## config.mk

```make
export PLATFORM = ihp-sg13g2
export DESIGN_NAME = core_store_buffer_flat
export DESIGN_NICKNAME = d
export VERILOG_FILES = /design/src/rtl/core_store_buffer_if.sv /design/src/rtl/core_store_buffer.sv /design/src/flat_wrapper.sv
export SDC_FILE = /design/constraint.sdc
export NUM_CORES = 1
export LEC_CHECK = 0
export ABC_AREA = 1
export BUFFER_PORTS_ARGS = -buffer_cell sg13g2_buf_2
export CORE_MARGIN = 20
export CORE_UTILIZATION = 67
export CTS_BUF_LIST = sg13g2_buf_4 sg13g2_buf_8 sg13g2_buf_16
export CTS_CLUSTER_SIZE = 4
export DETAILED_ROUTE_END_ITERATION = 6
export PLACE_DENSITY = 0.85
export SYNTH_ARGS = -nofsm -noshare
export SYNTH_HDL_FRONTEND = slang
export SYNTH_SLANG_ARGS = --single-unit
```

## constraint.sdc

```tcl
create_clock -name clk -period 4.6 [get_ports clk]
set_clock_uncertainty 0.15 [all_clocks]
set_input_delay 0.46 -clock clk [delete_from_list [all_inputs] [get_ports clk]]
set_output_delay 0.46 -clock clk [all_outputs]
set_load 0.02 [all_outputs]
```

## src/rtl/core_store_buffer_if.sv

```systemverilog
// Bundle between the execute stage, the store buffer and the data memory port.
// The slave modport is the store buffer; the master modport is the core/memory side.
interface core_store_buffer_if #(
  parameter int DEPTH  = 4,
  parameter int ADDR_W = 32,
  parameter int DATA_W = 32
);
  localparam int BE_W  = DATA_W / 8;
  localparam int CNT_W = $clog2(DEPTH) + 1;

  logic              st_valid;
  logic [ADDR_W-1:0] st_addr;
  logic [DATA_W-1:0] st_data;
  logic [BE_W-1:0]   st_be;
  logic              st_ready;

  logic              ld_valid;
  logic [ADDR_W-1:0] ld_addr;
  logic [BE_W-1:0]   ld_be;
  logic              ld_hit;
  logic [DATA_W-1:0] ld_data;
  logic              ld_stall;

  logic              mem_we;
  logic [ADDR_W-1:0] mem_addr;
  logic [DATA_W-1:0] mem_data;
  logic [BE_W-1:0]   mem_be;
  logic              mem_ready;

  logic              empty;
  logic [CNT_W-1:0]  count;

  modport slave (
    input  st_valid, st_addr, st_data, st_be,
    output st_ready,
    input  ld_valid, ld_addr, ld_be,
    output ld_hit, ld_data, ld_stall,
    output mem_we, mem_addr, mem_data, mem_be,
    input  mem_ready,
    output empty, count
  );

  modport master (
    output st_valid, st_addr, st_data, st_be,
    input  st_ready,
    output ld_valid, ld_addr, ld_be,
    input  ld_hit, ld_data, ld_stall,
    input  mem_we, mem_addr, mem_data, mem_be,
    output mem_ready,
    input  empty, count
  );
endinterface

```

## src/rtl/core_store_buffer.sv

```systemverilog
// DEPTH-entry store FIFO between EX and the data memory port, with same-cycle
// store-to-load forwarding of the youngest matching bytes and partial-overlap stall.
module core_store_buffer #(
  parameter int DEPTH  = 4,
  parameter int ADDR_W = 32,
  parameter int DATA_W = 32
) (
  input logic                clk,
  input logic                reset,
  core_store_buffer_if.slave sb
);
  localparam int BE_W  = DATA_W / 8;
  localparam int PTR_W = $clog2(DEPTH);
  localparam int CNT_W = PTR_W + 1;
  localparam int OFF_W = $clog2(BE_W);

  logic [ADDR_W-1:0] addr_q [DEPTH];
  logic [ADDR_W-1:0] addr_d [DEPTH];
  logic [DATA_W-1:0] data_q [DEPTH];
  logic [DATA_W-1:0] data_d [DEPTH];
  logic [BE_W-1:0]   be_q   [DEPTH];
  logic [BE_W-1:0]   be_d   [DEPTH];
  logic [DEPTH-1:0]  valid_q, valid_d;
  logic [PTR_W-1:0]  hp_q, hp_d;
  logic [PTR_W-1:0]  tp_q, tp_d;
  logic [CNT_W-1:0]  count_q, count_d;

  logic              st_ready_s;
  logic              mem_we_s;
  logic              push_s;
  logic              pop_s;
  logic [BE_W-1:0]   covered_s;
  logic [DATA_W-1:0] fwd_data_s;

  // Full is judged on registered occupancy only, so a same-cycle pop never frees a slot.
  assign st_ready_s = (count_q != CNT_W'(DEPTH));
  assign mem_we_s   = (count_q != {CNT_W{1'b0}});
  assign push_s     = sb.st_valid & st_ready_s;
  assign pop_s      = mem_we_s & sb.mem_ready;

  // Next-state for FIFO storage, pointers and occupancy.
  always_comb begin
    hp_d    = hp_q;
    tp_d    = tp_q;
    count_d = count_q;
    valid_d = valid_q;
    addr_d  = addr_q;
    data_d  = data_q;
    be_d    = be_q;
    if (push_s) begin
      addr_d[tp_q]  = sb.st_addr;
      data_d[tp_q]  = sb.st_data;
      be_d[tp_q]    = sb.st_be;
      valid_d[tp_q] = 1'b1;
      tp_d          = tp_q + PTR_W'(1);
    end else begin
      tp_d = tp_q;
    end
    if (pop_s) begin
      valid_d[hp_q] = 1'b0;
      hp_d          = hp_q + PTR_W'(1);
    end else begin
      hp_d = hp_q;
    end
    case ({push_s, pop_s})
      2'b10:   count_d = count_q + CNT_W'(1);
      2'b01:   count_d = count_q - CNT_W'(1);
      default: count_d = count_q;
    endcase
  end

  // State registers; reset discards every buffered store.
  always_ff @(posedge clk) begin
    if (reset) begin
      hp_q    <= {PTR_W{1'b0}};
      tp_q    <= {PTR_W{1'b0}};
      count_q <= {CNT_W{1'b0}};
      valid_q <= {DEPTH{1'b0}};
      for (int k = 0; k < DEPTH; k++) begin
        addr_q[k] <= {ADDR_W{1'b0}};
        data_q[k] <= {DATA_W{1'b0}};
        be_q[k]   <= {BE_W{1'b0}};
      end
    end else begin
      hp_q    <= hp_d;
      tp_q    <= tp_d;
      count_q <= count_d;
      valid_q <= valid_d;
      addr_q  <= addr_d;
      data_q  <= data_d;
      be_q    <= be_d;
    end
  end

  // Forwarding walks oldest to youngest so later matches overwrite earlier bytes;
  // the store being accepted this cycle is applied last as the youngest candidate.
  always_comb begin
    logic [PTR_W-1:0] idx;
    idx        = hp_q;
    covered_s  = {BE_W{1'b0}};
    fwd_data_s = {DATA_W{1'b0}};
    if (sb.ld_valid) begin
      for (int k = 0; k < DEPTH; k++) begin
        idx = hp_q + PTR_W'(k);
        if (valid_q[idx] && (addr_q[idx][ADDR_W-1:OFF_W] == sb.ld_addr[ADDR_W-1:OFF_W])) begin
          for (int i = 0; i < BE_W; i++) begin
            if (be_q[idx][i] && sb.ld_be[i]) begin
              covered_s[i]         = 1'b1;
              fwd_data_s[8*i +: 8] = data_q[idx][8*i +: 8];
            end else begin
              covered_s[i] = covered_s[i];
            end
          end
        end else begin
          covered_s = covered_s;
        end
      end
      if (push_s && (sb.st_addr[ADDR_W-1:OFF_W] == sb.ld_addr[ADDR_W-1:OFF_W])) begin
        for (int i = 0; i < BE_W; i++) begin
          if (sb.st_be[i] && sb.ld_be[i]) begin
            covered_s[i]         = 1'b1;
            fwd_data_s[8*i +: 8] = sb.st_data[8*i +: 8];
          end else begin
            covered_s[i] = covered_s[i];
          end
        end
      end else begin
        covered_s = covered_s;
      end
    end else begin
      covered_s = {BE_W{1'b0}};
    end
  end

  assign sb.st_ready = st_ready_s;
  assign sb.mem_we   = mem_we_s;
  assign sb.mem_addr = addr_q[hp_q];
  assign sb.mem_data = data_q[hp_q];
  assign sb.mem_be   = be_q[hp_q];
  assign sb.empty    = ~mem_we_s;
  assign sb.count    = count_q;
  assign sb.ld_data  = fwd_data_s;
  assign sb.ld_hit   = sb.ld_valid & (covered_s == sb.ld_be) & (sb.ld_be != {BE_W{1'b0}});
  assign sb.ld_stall = sb.ld_valid & (covered_s != {BE_W{1'b0}}) & (covered_s != sb.ld_be);
endmodule

```

## src/flat_wrapper.sv

```systemverilog
// flat-port wrapper written by rule: the top's interface ports become plain ports
module core_store_buffer_flat 
#(
  parameter int DEPTH  = 4,
  parameter int ADDR_W = 32,
  parameter int DATA_W = 32
)
  (clk, reset, sb_st_valid, sb_st_addr, sb_st_data, sb_st_be, sb_st_ready, sb_ld_valid, sb_ld_addr, sb_ld_be, sb_ld_hit, sb_ld_data, sb_ld_stall, sb_mem_we, sb_mem_addr, sb_mem_data, sb_mem_be, sb_mem_ready, sb_empty, sb_count);
  core_store_buffer_if #(.DEPTH(DEPTH), .ADDR_W(ADDR_W), .DATA_W(DATA_W)) sb_i ();
  input logic clk;
  input logic reset;
  input wire logic [$bits(sb_i.st_valid)-1:0] sb_st_valid;
  input wire logic [$bits(sb_i.st_addr)-1:0] sb_st_addr;
  input wire logic [$bits(sb_i.st_data)-1:0] sb_st_data;
  input wire logic [$bits(sb_i.st_be)-1:0] sb_st_be;
  output wire logic [$bits(sb_i.st_ready)-1:0] sb_st_ready;
  input wire logic [$bits(sb_i.ld_valid)-1:0] sb_ld_valid;
  input wire logic [$bits(sb_i.ld_addr)-1:0] sb_ld_addr;
  input wire logic [$bits(sb_i.ld_be)-1:0] sb_ld_be;
  output wire logic [$bits(sb_i.ld_hit)-1:0] sb_ld_hit;
  output wire logic [$bits(sb_i.ld_data)-1:0] sb_ld_data;
  output wire logic [$bits(sb_i.ld_stall)-1:0] sb_ld_stall;
  output wire logic [$bits(sb_i.mem_we)-1:0] sb_mem_we;
  output wire logic [$bits(sb_i.mem_addr)-1:0] sb_mem_addr;
  output wire logic [$bits(sb_i.mem_data)-1:0] sb_mem_data;
  output wire logic [$bits(sb_i.mem_be)-1:0] sb_mem_be;
  input wire logic [$bits(sb_i.mem_ready)-1:0] sb_mem_ready;
  output wire logic [$bits(sb_i.empty)-1:0] sb_empty;
  output wire logic [$bits(sb_i.count)-1:0] sb_count;
  assign sb_i.st_valid = sb_st_valid;
  assign sb_i.st_addr = sb_st_addr;
  assign sb_i.st_data = sb_st_data;
  assign sb_i.st_be = sb_st_be;
  assign sb_st_ready = sb_i.st_ready;
  assign sb_i.ld_valid = sb_ld_valid;
  assign sb_i.ld_addr = sb_ld_addr;
  assign sb_i.ld_be = sb_ld_be;
  assign sb_ld_hit = sb_i.ld_hit;
  assign sb_ld_data = sb_i.ld_data;
  assign sb_ld_stall = sb_i.ld_stall;
  assign sb_mem_we = sb_i.mem_we;
  assign sb_mem_addr = sb_i.mem_addr;
  assign sb_mem_data = sb_i.mem_data;
  assign sb_mem_be = sb_i.mem_be;
  assign sb_i.mem_ready = sb_mem_ready;
  assign sb_empty = sb_i.empty;
  assign sb_count = sb_i.count;
  core_store_buffer #(.DEPTH(DEPTH), .ADDR_W(ADDR_W), .DATA_W(DATA_W)) u_core (.clk(clk), .reset(reset), .sb(sb_i));
endmodule
```

==> results.cfg <==
[global_routing]
track_usage_pct = 17.5
grt_pass1_vias = 25800
use_metal4_pct = 0.543
antenna_found_initial = 0
grt-busiest-layer = Metal2
grt_pass1_wl_microns = 182000
grt_overflow = 0
grt_use_metal3_pct = 29.9
metal2_usage_pct = 39.8
grt_max_degree = 17

[synth]
synth_top_area_share_pct = 30.9
synthTopCellsByArea = dfrbpq_1, nand2_1, o21ai_1
synth_area_sq_mm = 0.0448
synth_seq_area_share_pct = 30.9
avgSynthCellArea_sq_um = 11.5
ys_ff_latch = 283
synth_top_area_cell = dfrbpq_1
netlist_instances = 3883
netlist-cell-type-count = 33
ys_warn_count = 1

[timing]
setup_violations = 0
slew_headroom_pct = 74.2
layout_worst_path_cycle_share_pct = 93.7
hold_slack_ns = 0.110
tns_ns = 0
slew_viol_final = 0
worstMarginPinSlew_ns = 0.647
finalHoldViolCount = 0
min_period_ns = 4.31
fmax_mhz = 232
drv_fanout = 1
grt_setup_unrepaired = no

[cells_and_area]
diodes = 0
final_core_util_pct = 79.3
fillers = 3028
regArea_sq_mm = 0.0139
layout_common_cells = nand2_1, o21ai_1, a21oi_1
multi_input_area_sq_mm = 0.0251
area_growth_pct = 15.8
nNetsFinal = 4606
drive_gt1_share_pct = 10.8
layout_commonest_cell = nand2_1

[die]
core_sq_mm = 0.0654
initial_core_util_pct = 68.5
die-area_sq_mm = 0.0892
die_h_microns = 299
ios = 217
tap_cells = 0
rows = 67
die_w_microns = 299

[status]
violations = max-fanout violations
status = complete, but fails checks

[clocking]
cts-resized-gates = 0
cts_hold_buf = 0
clockRootBuffer = buf_8
numCtsBuffers = 88
htreeDepth = 4
clock_latency_ns = 0.40
clkSinkCount = 283
cts_setup_buffers = 0
cts_tree = done
clock_path_buffers = 3
path_clk_slew_ns = 0.02

[power_and_ir_drop]
p_leak_nw = 1160
pwr_density_cell_mw_per_mm2 = 229
irDropWorstVdd_mv = 7.02
finalPower_mw = 11.9

[worst_setup_path]
cp-start-kind = flip-flop
crit_arrival_ns = 3.70
crit_chain = buf_1 > xnor2_1 > buf_1 > buf_1 > nand2_1 > nand2_1 > nor2_1 > nor2_1 > nand2_2 > nor2_2 > nand2_1 > nor2_2 > nand3_1 > buf_1 > o21ai_1 > o21ai_1 > a21oi_2 > buf_2
crit_top_cell = buf_1
critPathKind = flip-flop to primary output
critPathMaxStageDelay_ns = 0.56
worstSetupEndpointType = primary output
slowest_stage = xnor2_1
path_buf_inv = 5
path_max_fanout = 8
required_ns = 3.99
crit_family = buffers and inverters

[route]
ant_nets = 0
wl_per_cell_microns = 27.0
drt_wl_total_microns = 122000
drc = 0
vias_per_cell = 6.26
vias = 28200
drtPass1Iterations = 5
drt_iter0_markers = 2449

[placed_design]
dpl.hpwl_microns = 97800
portBuffers = 214
finalWeightedCongestion = 0.661

[hold_path]
hold_path.class = input pin to flip-flop

[run]
maxCapViolCount = 0
==> stage by stage <==
stage	area (sq um)	instances	setup WS (ns)
2_1_floorplan	46900	4165	2.22
3_3_place_gp	47500	4407	0.855
3_5_place_dp	47500	4407	0.798
4_1_cts	51900	4505	0.291
5_1_grt	51900	4505	0.00350
6_report	51900	4505	0.288
==> sequential cells by signal, summed over array words and instances, names as in the netlist <==
signal / flops
u_core.tp_q: 2
u_core.addr_q: 128
u_core.sb.count: 3
u_core.hp_q: 2
u_core.valid_q: 4
u_core.be_q: 16
u_core.data_q: 128
==> layer usage <==
| metal | routed length, microns | part of all wire (%) |
|---|---|---|
| Metal2 | 52300 | 43 |
| Metal3 | 57100 | 47 |
| Metal4 | 10500 | 8.6 |
| Metal5 | 1910 | 1.6 |
==> final cells by class <==
class / instances / area share [%]
inverters: 372 / 4.06
clock inverters: 1 / 0.0105
multi-input cells: 2918 / 48.3
clock buffers: 97 / 8.44
flip-flops and latches: 283 / 26.7
repair buffers: 551 / 8.47
tie cells: 283 / 3.96
==> Yosys cell counts (all sizes together) <==
| master | count |
|---|---|
| a21o | 25 |
| a21oi | 478 |
| a221oi | 2 |
| a22oi | 18 |
| and2 | 40 |
| buf | 309 |
| dfrbpq | 283 |
| inv | 372 |
| mux2 | 7 |
| nand2 | 1061 |
| nand2b | 14 |
| nand3 | 228 |
| nand4 | 13 |
| nor2 | 340 |
| nor2b | 18 |
| nor3 | 17 |
| nor4 | 6 |
| o21ai | 592 |
| tiehi | 1 |
| xnor2 | 54 |
| xor2 | 5 |
==> where the power goes <==
group / total [mW] / switching, mW / internal, mW
registers: 3.76 / 0.108 / 3.65
clock network: 4.14 / 1.11 / 3.03
logic: 3.99 / 2.78 / 1.20
total: 11.9 / 4.00 / 7.89
==> tightest hold or removal path: stages <==
cell,delay (ns)
buf_2,0.07
inv_1,0.05
a21oi_1,0.05
==> cells by family (layout without fill, tap and decap cells) <==
kind of cell | after synthesis | count (layout) | synth area share (%)
AOI/OAI and AO/OA | 1115 | 1115 | 23.0
xor gates and xnor gates | 59 | 59 | 1.91
buffers and inverters | 681 | 1021 | 13.1
DFF | 283 | 283 | 30.9
muxes | 7 | 7 | 0.283
other | 1 | 283 | 0.0162
and+or+nand+nor | 1737 | 1737 | 30.7
==> worst paths after layout <==
path	depth (start not counted)	slack, ns	end	startpoint
worst max register to register	11	1.90	u_core.data_q[112]	u_core.sb.count[0]
worst max-delay path	18	0.29	sb_ld_data[10]	u_core.hp_q[0]
worst min-delay path	3	0.11	u_core.data_q[123]	sb_st_data[27]
worst min register to register	2	0.14	u_core.data_q[86]	u_core.data_q[86]
(Power assumes the default switching activity.)
